**src/rtl/alu_pkg.sv**
```systemverilog
// Shared opcode constants and FSM state encoding for the sequential ALU.
// Imported by both the RTL and the testbench.
package alu_pkg;

    localparam logic [3:0] OP_NOT_A = 4'b0000;
    localparam logic [3:0] OP_NOT_B = 4'b0001;
    localparam logic [3:0] OP_AND   = 4'b0010;
    localparam logic [3:0] OP_OR    = 4'b0011;
    localparam logic [3:0] OP_XOR   = 4'b0100;
    localparam logic [3:0] OP_XNOR  = 4'b0101;
    localparam logic [3:0] OP_ADD   = 4'b0110;
    localparam logic [3:0] OP_SUB   = 4'b0111;
    localparam logic [3:0] OP_MUL   = 4'b1000;
    localparam logic [3:0] OP_SHL   = 4'b1001;
    localparam logic [3:0] OP_SHR   = 4'b1010;
    localparam logic [3:0] OP_ASR   = 4'b1011;

    typedef enum logic {
        ST_IDLE = 1'b0,
        ST_MUL  = 1'b1
    } state_t;

    function automatic logic is_mul(input logic [3:0] op);
        return (op == OP_MUL);
    endfunction

endpackage

```
**src/rtl/mul_seq.sv**
```systemverilog
// Shift-and-add unsigned multiplier: one multiplier bit per i_step, WIDTH steps.
// o_prod_nxt is the product after the current step, so the caller can capture the final value on the last step.
module mul_seq #(
    parameter int WIDTH = 8
) (
    input  logic               clk,
    input  logic               reset_n,
    input  logic               i_load,
    input  logic               i_step,
    input  logic [WIDTH-1:0]   i_a,
    input  logic [WIDTH-1:0]   i_b,
    output logic [2*WIDTH-1:0] o_prod_nxt,
    output logic               o_last
);

    localparam int CW = $clog2(WIDTH) + 1;

    logic [2*WIDTH-1:0] r_mcand;
    logic [WIDTH-1:0]   r_mplier;
    logic [2*WIDTH-1:0] r_prod;
    logic [CW-1:0]      r_cnt;
    logic [2*WIDTH-1:0] w_addend;

    assign w_addend   = r_mplier[0] ? r_mcand : '0;
    assign o_prod_nxt = r_prod + w_addend;
    // Asserted during the final step, i.e. the WIDTH-th multiplier bit.
    assign o_last     = (r_cnt == CW'(WIDTH - 1));

    always_ff @(posedge clk or negedge reset_n) begin
        if (!reset_n) begin
            r_mcand  <= '0;
            r_mplier <= '0;
            r_prod   <= '0;
            r_cnt    <= '0;
        end else if (i_load) begin
            r_mcand  <= {{WIDTH{1'b0}}, i_a};
            r_mplier <= i_b;
            r_prod   <= '0;
            r_cnt    <= '0;
        end else if (i_step) begin
            r_mcand  <= r_mcand << 1;
            r_mplier <= r_mplier >> 1;
            r_prod   <= o_prod_nxt;
            r_cnt    <= r_cnt + CW'(1);
        end
    end

endmodule

```
**src/rtl/alu_seq_n.sv**
```systemverilog
// Sequential ALU: single-cycle logic/arith/shift ops plus a multi-cycle unsigned multiply.
// Handshake: start/op/a/b are sampled on a rising edge only while busy=0; done pulses one cycle with result/flags valid.
module alu_seq_n
    import alu_pkg::*;
#(
    parameter int WIDTH = 8
) (
    input  logic             clk,
    input  logic             reset_n,
    input  logic             start,
    input  logic [3:0]       op,
    input  logic [WIDTH-1:0] a,
    input  logic [WIDTH-1:0] b,
    output logic             busy,
    output logic             done,
    output logic [WIDTH-1:0] result,
    output logic             c,
    output logic             n,
    output logic             z,
    output logic             v,
    output state_t           dbg_state
);

    localparam int SW = $clog2(WIDTH);

    state_t             r_state;
    state_t             w_state_nxt;
    logic               w_load;
    logic               w_step;
    logic               w_single;
    logic               w_last;
    logic [2*WIDTH-1:0] w_prod_nxt;

    logic [WIDTH-1:0]   r_result;
    logic               r_done, r_c, r_n, r_z, r_v;

    logic [WIDTH:0]        w_add;
    logic [WIDTH:0]        w_sub;
    logic [WIDTH:0]        w_shl;
    logic [WIDTH:0]        w_shr;
    logic signed [WIDTH:0] w_asr;
    logic [SW-1:0]         w_amt;
    logic [WIDTH-1:0]      w_res;
    logic                  w_c;
    logic                  w_v;

    // State register
    always_ff @(posedge clk or negedge reset_n) begin
        if (!reset_n) begin
            r_state <= ST_IDLE;
        end else begin
            r_state <= w_state_nxt;
        end
    end

    always_comb begin
        w_state_nxt = r_state;
        w_load      = 1'b0;
        w_step      = 1'b0;
        w_single    = 1'b0;
        case (r_state)
            ST_IDLE: begin
                if (start) begin
                    if (is_mul(op)) begin
                        w_load      = 1'b1;
                        w_state_nxt = ST_MUL;
                    end else begin
                        w_single    = 1'b1;
                    end
                end
            end
            ST_MUL: begin
                w_step = 1'b1;
                if (w_last) begin
                    w_state_nxt = ST_IDLE;
                end
            end
            default: w_state_nxt = ST_IDLE;
        endcase
    end

    mul_seq #(.WIDTH(WIDTH)) u_mul (
        .clk        (clk),
        .reset_n    (reset_n),
        .i_load     (w_load),
        .i_step     (w_step),
        .i_a        (a),
        .i_b        (b),
        .o_prod_nxt (w_prod_nxt),
        .o_last     (w_last)
    );

    // One extra bit on each shift catches the last bit shifted out.
    assign w_amt = b[SW-1:0];
    assign w_add = {1'b0, a} + {1'b0, b};
    assign w_sub = {1'b0, a} + {1'b0, ~b} + (WIDTH+1)'(1);
    assign w_shl = {1'b0, a} << w_amt;
    assign w_shr = {a, 1'b0} >> w_amt;
    assign w_asr = $signed({a, 1'b0}) >>> w_amt;

    always_comb begin
        w_res = '0;
        w_c   = 1'b0;
        w_v   = 1'b0;
        case (op)
            OP_NOT_A: w_res = ~a;
            OP_NOT_B: w_res = ~b;
            OP_AND:   w_res = a & b;
            OP_OR:    w_res = a | b;
            OP_XOR:   w_res = a ^ b;
            OP_XNOR:  w_res = ~(a ^ b);
            OP_ADD: begin
                w_res = w_add[WIDTH-1:0];
                w_c   = w_add[WIDTH];
                w_v   = (a[WIDTH-1] == b[WIDTH-1]) && (w_res[WIDTH-1] != a[WIDTH-1]);
            end
            OP_SUB: begin
                w_res = w_sub[WIDTH-1:0];
                w_c   = w_sub[WIDTH];
                w_v   = (a[WIDTH-1] != b[WIDTH-1]) && (w_res[WIDTH-1] != a[WIDTH-1]);
            end
            OP_SHL: begin
                w_res = w_shl[WIDTH-1:0];
                w_c   = w_shl[WIDTH];
            end
            OP_SHR: begin
                w_res = w_shr[WIDTH:1];
                w_c   = w_shr[0];
            end
            OP_ASR: begin
                w_res = w_asr[WIDTH:1];
                w_c   = w_asr[0];
            end
            default: begin
                w_res = '0;
                w_c   = 1'b0;
                w_v   = 1'b0;
            end
        endcase
    end

    always_ff @(posedge clk or negedge reset_n) begin
        if (!reset_n) begin
            r_result <= '0;
            r_done   <= 1'b0;
            r_c      <= 1'b0;
            r_n      <= 1'b0;
            r_z      <= 1'b0;
            r_v      <= 1'b0;
        end else begin
            r_done <= 1'b0;
            if (w_single) begin
                r_result <= w_res;
                r_c      <= w_c;
                r_v      <= w_v;
                r_n      <= w_res[WIDTH-1];
                r_z      <= ~|w_res;
                r_done   <= 1'b1;
            end else if (w_step && w_last) begin
                r_result <= w_prod_nxt[WIDTH-1:0];
                r_c      <= 1'b0;
                r_v      <= |w_prod_nxt[2*WIDTH-1:WIDTH];
                r_n      <= w_prod_nxt[WIDTH-1];
                r_z      <= ~|w_prod_nxt[WIDTH-1:0];
                r_done   <= 1'b1;
            end
        end
    end

    assign busy      = (r_state == ST_MUL);
    assign done      = r_done;
    assign result    = r_result;
    assign c         = r_c;
    assign n         = r_n;
    assign z         = r_z;
    assign v         = r_v;
    assign dbg_state = r_state;

endmodule
```
**config.mk**
```make
export PLATFORM = ihp-sg13g2
export DESIGN_NAME = alu_seq_n
export DESIGN_NICKNAME = d
export VERILOG_FILES = /design/src/rtl/alu_pkg.sv /design/src/rtl/mul_seq.sv /design/src/rtl/alu_seq_n.sv
export SDC_FILE = /design/constraint.sdc
export NUM_CORES = 1
export LEC_CHECK = 0
export BUFFER_PORTS_ARGS = -buffer_cell sg13g2_buf_4
export CORE_MARGIN = 20
export CORE_UTILIZATION = 55
export CTS_CLUSTER_SIZE = 4
export DETAILED_ROUTE_END_ITERATION = 10
export GPL_TIMING_DRIVEN = 0
export PLACE_DENSITY_LB_ADDON = 0.12
export SETUP_SLACK_MARGIN = 0.5
export SLEW_MARGIN = 20
export SYNTH_ARGS = -nofsm -noshare
export SYNTH_HDL_FRONTEND = slang
export SYNTH_HIERARCHICAL = 1
export SYNTH_SLANG_ARGS = --single-unit
```
**constraint.sdc**
```tcl
create_clock -name clk -period 2.2 [get_ports clk]
set_input_delay 0.33 -clock clk [delete_from_list [all_inputs] [get_ports clk]]
set_output_delay 0.33 -clock clk [all_outputs]
set_load 0.02 [all_outputs]
```
==> impl_results.md, run 1 <==
- Max Slew Vio Count: 0
- Post-DP Area: 0.01207 mm2
- Worst vdd ir: 27570 uV
- Cell count after synthesis: 868
- First-pass GRT wire length: 48060 um
- Synth unique cells: 41
- Filler instances: 860
- Die W: 181.7 um
- Share of cells above drive strength 1: 0.2009
- RSZ-0062 raised after global routing: yes
- Initial DRC count: 809
- Critical Path RT: 2360 ps
- Actual slew at the worst max-slew pin: 324.2 ps
- Worst-path maximum fanout: 6
- Achievable Freq: 416.2 MHz
- Internal reg-to-reg setup slack: -200 ps
- Die height: 181.7 um
- Die area: 0.03303 mm2
- Final #Nets: 1103
- Max-fanout violation count: 1
- Hold buffer count at cts: 0
- Hold Path Depth: 3
- Core footprint: 0.01920 mm2
- Failing checks: max-fanout violations, negative setup slack
- Final setup margin: -202.5 ps
- Design area: 0.01429 mm2
- Tap cell count: 0
- Post-synthesis cell area: 0.01105 mm2
- Syn nets: 891
- Period Utilization, post-route: 1.092
- Leak: 0.4298 uW
- Initial antenna violation count: 0
- Crit start category: flop
- Avg WL per Cell: 30.04 um
- GRT overflow: 0
- Setup CP Type: flop to flop
- Vias in the first global route: 6835
- CTS tree: done
- Total wire length: 32590 um
- Rows: 36
- Routability cong.: 0.5356
- Reg2Reg Depth: 20
- Final setup viols: 3
- Hold Crit Class: input port to flop
- Ant diodes: 0
- CTS sink cnt: 57
- Setup crit end kind: flop
- Relative slew slack: 0.8707
- DRC: 0
- Outcome: finished, violations left
- Yosys Warn Count: 4
- Synthesis-to-finish area growth: 29.32%
- Setup Skew: 17.49 ps
- Worst slack, placed: -566.7 ps
- P per Cell Area: 444.6 mW/mm2
- Clock-pin slew on the worst setup and hold paths: 30 ps
- DRT antenna net count: 0
- DR vias: 7773
- Metal4 Routed Length: 4712 um
- Largest net degree at the start of global routing: 17
- # IOs: 38
- Clock latency on the worst-skew pair: 300 ps
- Metal2 wire length: 14710 um
- Critical Path AT: 2560 ps
- Vias per cell: 7.164
- Sequential area share after synthesis: 0.2528
- Syn Area/Cell: 12.73 um2
- Root Buffer: buf_8
- TNS Setup: -450.4 ps
- Total CTS buffers: 17
- Total GRT Usage: 0.1263
- Max-cap violations: 0
- Routed wl Metal3: 13050 um
- Fin. Hold Viols: 0
- Htree depth: 4
- Fin crit period: 2402 ps
- Final core area utilization: 0.7440
- Pre-antenna DRT Iters: 5
- Initial Util: 0.5753
- Placed wire-length estimate: 23320 um
- Seq cells post-synth: 57
- Port bufs: 36
- CTS Buffer Depth: 2
[power breakdown]
part	internal (uW)	switching, uW
combinational	1180	1440
sequential	1980	218
clock	1100	439
total	4260	2090
[cells in the final DEF, fill, tap and decap left out, types with 19 or more instances in the layout]
cell      instances
buf_4            59
xnor2_1          45
dfrbpq_1         52
nor2_1           83
a21oi_1          71
buf_8            33
nand2b_1         26
a22oi_1          19
a221oi_1         22
buf_1           139
o21ai_1          79
inv_1            32
buf_2            47
mux2_1           22
nand3_1          34
buf_16           21
nor3_1           29
and2_1           33
nand2_1          85
[cell type report]
type / instances / area [um2] / share of cell area
Clock buffer: 17 / 749.3 / 0.05245
Inverter: 30 / 186.9 / 0.01308
Multi-Input combinational cell: 692 / 7238 / 0.5066
Clock inverter: 7 / 38.10 / 0.002667
Timing Repair Buffer: 193 / 2077 / 0.1454
Buffer: 89 / 1196 / 0.08369
Sequential cell: 57 / 2801 / 0.1961
[metal layers]
metal / GRT usage / vias up / part of all wire
Metal3: 0.1791 / 733 / 0.40
Metal5: 0 / - / 0.0037
Metal4: 0.01716 / 21 / 0.14
Metal2: 0.3288 / 3547 / 0.45
Metal1: - / 3472 / -
[cells in the mapped netlist, drive strengths merged]
library cell | instances | area share
nand4 | 4 | 0.0039
nor4 | 22 | 0.024
a22oi | 19 | 0.019
nand3 | 34 | 0.028
xor2 | 16 | 0.021
o21ai | 79 | 0.065
or4 | 4 | 0.0053
mux2 | 24 | 0.040
xnor2 | 45 | 0.059
nor2b | 19 | 0.016
a221oi | 22 | 0.029
and3 | 9 | 0.010
or2 | 9 | 0.0074
or3 | 1 | 0.0011
nor3 | 34 | 0.029
a21o | 19 | 0.022
buf | 89 | 0.098
nor2 | 89 | 0.058
dfrbpq | 57 | 0.25
nand2 | 90 | 0.059
mux4 | 2 | 0.0069
and4 | 5 | 0.0069
a21oi | 83 | 0.070
nand2b | 26 | 0.021
inv | 30 | 0.017
and2 | 33 | 0.027
nand3b | 4 | 0.0046
[repair_timing]
action | 4_1_cts | 5_1_grt
gates resized for setup | 79 | 70
setup endpoints to repair | 55 | 47
pin swaps | 32 | 54
setup buffers | 49 | 41
cloned | 0 | 0
[metrics by stage]
step / std cells / hold WS, ps / total power, uW
floorplan: 868 / 276.8 / 3519
global placement: 904 / 298.7 / 4061
detailed placement: 971 / 293.8 / 4230
CTS: 1044 / 187.4 / 5961
global route: 1085 / 184.6 / 6620
finish: 1085 / 200.4 / 6351
[registers in the layout, indices dropped and copies added (netlist names)]
| register | count |
|---|---|
| u_mul/r_mplier | 8 |
| c | 1 |
| done | 1 |
| u_mul/r_cnt | 4 |
| z | 1 |
| busy | 1 |
| result | 8 |
| u_mul/r_mcand | 16 |
| u_mul/r_prod | 16 |
| v | 1 |
[kinds of logic after synthesis]
group | share of synthesized area
AO/OA/AOI/OAI | 0.2041
flip-flops | 0.2528
AND/OR/NAND/NOR | 0.3017
multiplexers | 0.04664
XOR/XNOR | 0.08015
buffers and inverters | 0.1146
[worst max-delay path: stages, from the launching register on]
cell and delay (ps):
dfrbpq_1 170, buf_1 150, xnor2_1 130, nor4_2 210
buf_2 140, nand2b_1 60, or4_1 180, a21oi_2 80
o21ai_1 60, buf_2 100, o21ai_1 170, buf_1 110
buf_1 80, buf_1 70, buf_1 70, buf_1 60
buf_1 70, buf_1 70, or4_1 90, nand4_1 100
a21oi_1 90
[worst paths after layout]
kind,start,end
max,u_mul/r_mcand[8],u_mul/r_prod[15]
max reg2reg,u_mul/r_mcand[8],u_mul/r_prod[15]
min in group asynchronous,reset_n,u_mul/r_mcand[1]
max in group asynchronous,reset_n,result[6]
min reg2reg,result[0],result[0]
min,a[1],u_mul/r_mcand[1]
No activity file was read; power rests on OpenSTA's default activity.
==> run 2, diff against run 1 <==
--- a/config.mk
+++ b/config.mk
@@ -6,6 +6,7 @@
 export NUM_CORES = 1
 export LEC_CHECK = 0
 export BUFFER_PORTS_ARGS = -buffer_cell sg13g2_buf_4
+export CORE_ASPECT_RATIO = 1.2
 export CORE_MARGIN = 20
 export CORE_UTILIZATION = 55
 export CTS_CLUSTER_SIZE = 4
==> impl_results.md, run 2 (synthesis results as in run 1) <==
- Worst-path maximum fanout: 6
- Setup CP Type: flop to flop
- Total wire length: 32930 um
- DRC: 0
- Final setup viols: 1
- Critical Path AT: 2510 ps
- Initial antenna violation count: 0
- Hold buffer count at cts: 0
- Final #Nets: 1136
- Fin. Hold Viols: 0
- Routability cong.: 0.5148
- Die height: 195.3 um
- Vias in the first global route: 7177
- Hold_sp: b[5]
- Failing checks: max-fanout violations, negative setup slack
- Crit-path slowest cell: o21ai_1
- Placed Cells: 971
- # IOs: 38
- Vias per cell: 6.992
- Relative slew slack: 0.8558
- Core footprint: 0.01952 mm2
- Largest net degree at the start of global routing: 17
- Crit start category: flop
- Avg WL per Cell: 29.45 um
- Hold EP: u_mul/r_mplier[5]
- Outcome: finished, violations left
- Share of cells above drive strength 1: 0.2209
- Post-DP Area: 0.01207 mm2
- DRT antenna net count: 0
- Internal reg-to-reg setup slack: -140 ps
- Synthesis-to-finish area growth: 35.95%
- P per Cell Area: 419.3 mW/mm2
- Leak: 0.4331 uW
- Total CTS buffers: 17
- GRT overflow: 0
- RR Startpoint: u_mul/r_mcand[9]
- Design area: 0.01502 mm2
- Rows: 40
- Achievable Freq: 428.2 MHz
- Period Utilization, post-route: 1.061
- Finished Layout Cells: 1118
- CP max stage delay: 200 ps
- Hold Path Depth: 3
- FF-to-FF End: v
- Worst vdd ir: 8031 uV
- Regs by FF count: u_mul/r_mcand (16), u_mul/r_prod (16)
- Setup Skew: 8.782 ps
- Htree depth: 4
- Hold Crit Class: input port to flop
- Die area: 0.03307 mm2
- CTS tree: done
- Bufs and invs on worst path: 5
- Ant diodes: 0
- Clock-pin slew on the worst setup and hold paths: 30 ps
- Actual slew at the worst max-slew pin: 361.5 ps
- RSZ-0062 raised after global routing: yes
- Tap cell count: 0
- Reg2Reg Depth: 19
- Most frequent cells in the layout: buf_1, nand2_1, nor2_1
- Total GRT Usage: 0.1260
- CTS sink cnt: 57
- Most used cell, CP: o21ai_1
- Initial DRC count: 870
- Power Total: 6298 uW
- Clock latency on the worst-skew pair: 300 ps
- Hold Slack: 210.9 ps
- CP delay by family, top: compound AO/OA/AOI/OAI gates
- DR vias: 7817
- Critical Path RT: 2370 ps
- Placed wire-length estimate: 22950 um
- Port bufs: 36
- Pre-antenna DRT Iters: 5
- Fin crit period: 2335 ps
- Commonest non-fill, non-tap cell in the layout: buf_1
- Die W: 169.4 um
- Setup crit end kind: flop
- Initial Util: 0.5659
- Max-fanout violation count: 1
- CP Cell Sequence: buf_2, buf_8, o21ai_1, a221oi_1, o21ai_1, buf_2, a21o_1, a22oi_1, o21ai_1, buf_1, o21ai_1, buf_2, nor4_2, a221oi_1, xnor2_1, nor4_2, a21oi_2, a21oi_2, o21ai_1
- CTS Buffer Depth: 2
- Max-cap violations: 0
- Final setup margin: -135.3 ps
- First-pass GRT wire length: 47760 um
- Max Slew Vio Count: 0
- Root Buffer: buf_8
[run 2: cell types whose count changed in the layout (fill, tap and decap cells not counted), moves of 2 or more]
cell and delta:
buf_16 +11, nor2_2 +2, nor2_1 -2, dfrbpq_1 +3
a21oi_2 +7, buf_1 +10, buf_2 +15, dfrbpq_2 -3
buf_8 +3, buf_4 -6, a21oi_1 -7
[run 2: how the worst max path moves through the flow]
| stage | start | end | slack (ps) | cells past startpoint |
|---|---|---|---|---|
| 2_1_floorplan | u_mul/r_prod[1] | v | 100 | 17 |
| 3_3_place_gp | u_mul/r_prod[1] | v | -210 | 17 |
| 3_5_place_dp | op[0] | u_mul/r_prod[13] | -520 | 14 |
| 5_1_grt | u_mul/r_mcand[9] | v | -240 | 19 |
| 4_1_cts | u_mul/r_mcand[9] | v | -20 | 17 |
| 6_report | u_mul/r_mcand[9] | v | -140 | 19 |
[run 2: cell type report]
type	instances	area (um2)
Clock buffer	17	749.3
Sequential cell	57	2796
Timing Repair Buffer	226	2660
Clock inverter	7	38.10
Inverter	30	188.7
Buffer	89	1305
Multi-Input combinational cell	692	7283
Fill cell	772	4503
[run 2: worst register-to-register path: stages (launching register included)]
cell      delay, ps
dfrbpq_1        160
buf_2            80
buf_8            80
o21ai_1         120
a221oi_1        120
o21ai_1         130
buf_2           120
a21o_1          110
a22oi_1          70
o21ai_1         200
buf_1           120
o21ai_1          80
buf_2           100
nor4_2          120
a221oi_1         70
xnor2_1         150
nor4_2          130
a21oi_2         100
a21oi_2          80
o21ai_1          80
[run 2: power by group]
group,switching (uW),total [uW],internal [uW]
clock network,407,1500,1100
registers,201,2180,1980
logic,1420,2620,1190
total,2030,6300,4270
[run 2: per-layer routing]
| layer | global-route usage | vias up | wire length [um] |
|---|---|---|---|
| Metal1 | - | 3534 | - |
| Metal4 | 0.04102 | 18 | 6004 |
| Metal3 | 0.1587 | 696 | 11430 |
| Metal2 | 0.3290 | 3569 | 15450 |
| Metal5 | 0 | - | 46 |
[run 2: what timing repair did]
action | 4_1_cts | 5_1_grt
resized for setup | 118 | 82
setup buffers | 87 | 36
pin swaps | 53 | 35
endpoints found under the setup margin | 53 | 24
[run 2: stage by stage]
step           setup TNS (ps)  utilization  setup WS [ps]
3_3_place_gp           -215.7       0.5935         -212.8
4_1_cts                -21.51       0.7203         -21.51
3_5_place_dp           -10620       0.6184         -515.1
6_report               -135.3       0.7693         -135.3
2_1_floorplan               0            -          97.29
5_1_grt                -244.2       0.7693         -237.7
==> run 3, diff against run 2 <==
--- a/config.mk
+++ b/config.mk
@@ -13,6 +13,7 @@
 export DETAILED_ROUTE_END_ITERATION = 10
 export GPL_TIMING_DRIVEN = 0
 export PLACE_DENSITY_LB_ADDON = 0.12
+export REMOVE_ABC_BUFFERS = 1
 export SETUP_SLACK_MARGIN = 0.5
 export SLEW_MARGIN = 20
 export SYNTH_ARGS = -nofsm -noshare
==> impl_results.md, run 3 (synthesis results as in run 1) <==
- Critical Path AT: 2560 ps
- Final setup viols: 3
- Largest net degree at the start of global routing: 17
- First-pass GRT wire length: 44140 um
- Achievable Freq: 417.1 MHz
- Root Buffer: buf_8
- Core footprint: 0.01952 mm2
- Tap cell count: 0
- Placed Cells: 927
- Leak: 0.4615 uW
- Initial DRC count: 833
- Filler instances: 952
- Fin crit period: 2397 ps
- Rows: 40
- Setup Skew: 7.545 ps
- CP delay by family, top: compound AO/OA/AOI/OAI gates
- Htree depth: 4
- Finished Layout Cells: 1069
- Power Total: 5975 uW
- CP max stage delay: 190 ps
- Avg WL per Cell: 27.14 um
- CTS tree: done
- Clock-pin slew on the worst setup and hold paths: 30 ps
- Total GRT Usage: 0.1144
- CTS Buffer Depth: 2
- Hold Crit Class: input port to flop
- Worst slack, placed: -864.8 ps
- Actual slew at the worst max-slew pin: 498.0 ps
- Total CTS buffers: 17
- Failing checks: max-fanout violations, negative setup slack
- Crit start category: flop
- Most used cell, CP: a21oi_2
- Final setup margin: -197.3 ps
- Multi-input gate area: 0.007198 mm2
- Crit-path slowest cell: dfrbpq_2
- Worst-path maximum fanout: 4
- Clock latency on the worst-skew pair: 300 ps
- # IOs: 38
- TNS Setup: -465.9 ps
- Vias in the first global route: 6635
- P per Cell Area: 435.9 mW/mm2
- Die W: 169.4 um
- Max-fanout violation count: 1
- Total wire length: 29010 um
- Port bufs: 37
- Hold Slack: 234.6 ps
- CP Cell Sequence: a22oi_1, o21ai_1, a21oi_2, a221oi_1, buf_2, buf_1, a21o_2, nand3_1, a22oi_1, buf_2, nor4_2, a221oi_1, xnor2_1, nor4_2, a21oi_2, a21oi_2, o21ai_1
- Setup CP Type: flop to flop
- Ant diodes: 0
- Outcome: finished, violations left
- Initial Util: 0.5659
- Share of cells above drive strength 1: 0.1618
- Synthesis-to-finish area growth: 24.08%
- Regs by FF count: u_mul/r_mcand (16), u_mul/r_prod (16)
- GRT overflow: 0
- Max Slew Vio Count: 0
- Sequential Area: 0.002820 mm2
- Period Utilization, post-route: 1.090
- DRC: 0
- Die height: 195.3 um
- Max-cap violations: 0
- Initial antenna violation count: 0
- Worst vdd ir: 11580 uV
- Fin. Hold Viols: 0
- Vias per cell: 6.910
- DR vias: 7387
- Most frequent cells in the layout: buf_1, nand2_1, nor2_1
- Relative slew slack: 0.8014
- RSZ-0062 raised after global routing: yes
- Die area: 0.03307 mm2
- Critical Path RT: 2360 ps
- Pre-antenna DRT Iters: 5
- Commonest non-fill, non-tap cell in the layout: buf_1
- Final #Nets: 1087
- CTS sink cnt: 57
- Setup crit end kind: flop
- DRT antenna net count: 0
- Bufs and invs on worst path: 3
- Routability cong.: 0.5074
- Placed wire-length estimate: 20480 um
-- run 3: per-layer routing --
layer	vias up	wire, um	global-route usage
Metal4	9	3654	0.009812
Metal5	-	29	0
Metal3	563	10770	0.1497
Metal2	3372	14560	0.3186
Metal1	3443	-	-
-- run 3: power breakdown --
part | total (uW) | internal (uW) | switching (uW)
clock | 1500 | 1100 | 405
combinational | 2190 | 975 | 1210
sequential | 2290 | 2000 | 290
-- run 3: tightest hold or removal path, stage by stage --
cell and delay, ps:
buf_4 80, nand2_1 40, o21ai_1 40
-- run 3: worst paths after layout --
check / from / end / slack, ps / depth (start not counted)
worst min-delay path: b[6] / u_mul/r_mplier[6] / 230 / 3
worst max register to register: u_mul/r_mcand[1] / v / -200 / 17
worst max-delay path: u_mul/r_mcand[1] / v / -200 / 17
worst min register to register: result[0] / result[0] / 290 / 2
min in group asynchronous: reset_n / u_mul/r_prod[5] / 370 / 2
max in group asynchronous: reset_n / u_mul/r_mcand[1] / 1250 / 4
-- run 3: stage by stage --
step	cell area [um2]	utilization
CTS	13300	0.6811
global placement	10500	0.5380
global route	13710	0.7021
finish	13710	0.7021
floorplan	9967	-
detailed placement	11310	0.5793
-- run 3: layout make-up --
type                            instances  share of cell area
Multi-Input combinational cell        692              0.5251
Inverter                               30             0.01403
Clock inverter                          7            0.002780
Clock buffer                           17             0.05467
Sequential cell                        57              0.2057
Timing Repair Buffer                  266              0.1977
-- run 3: timing repair --
item	CTS	global route
endpoints found under the setup margin	28	28
pin swaps	46	40
gates cloned	0	0
setup buffers	91	27
hold buffers	0	0
endpoints found under the hold margin	0	0
gates resized for setup	85	44
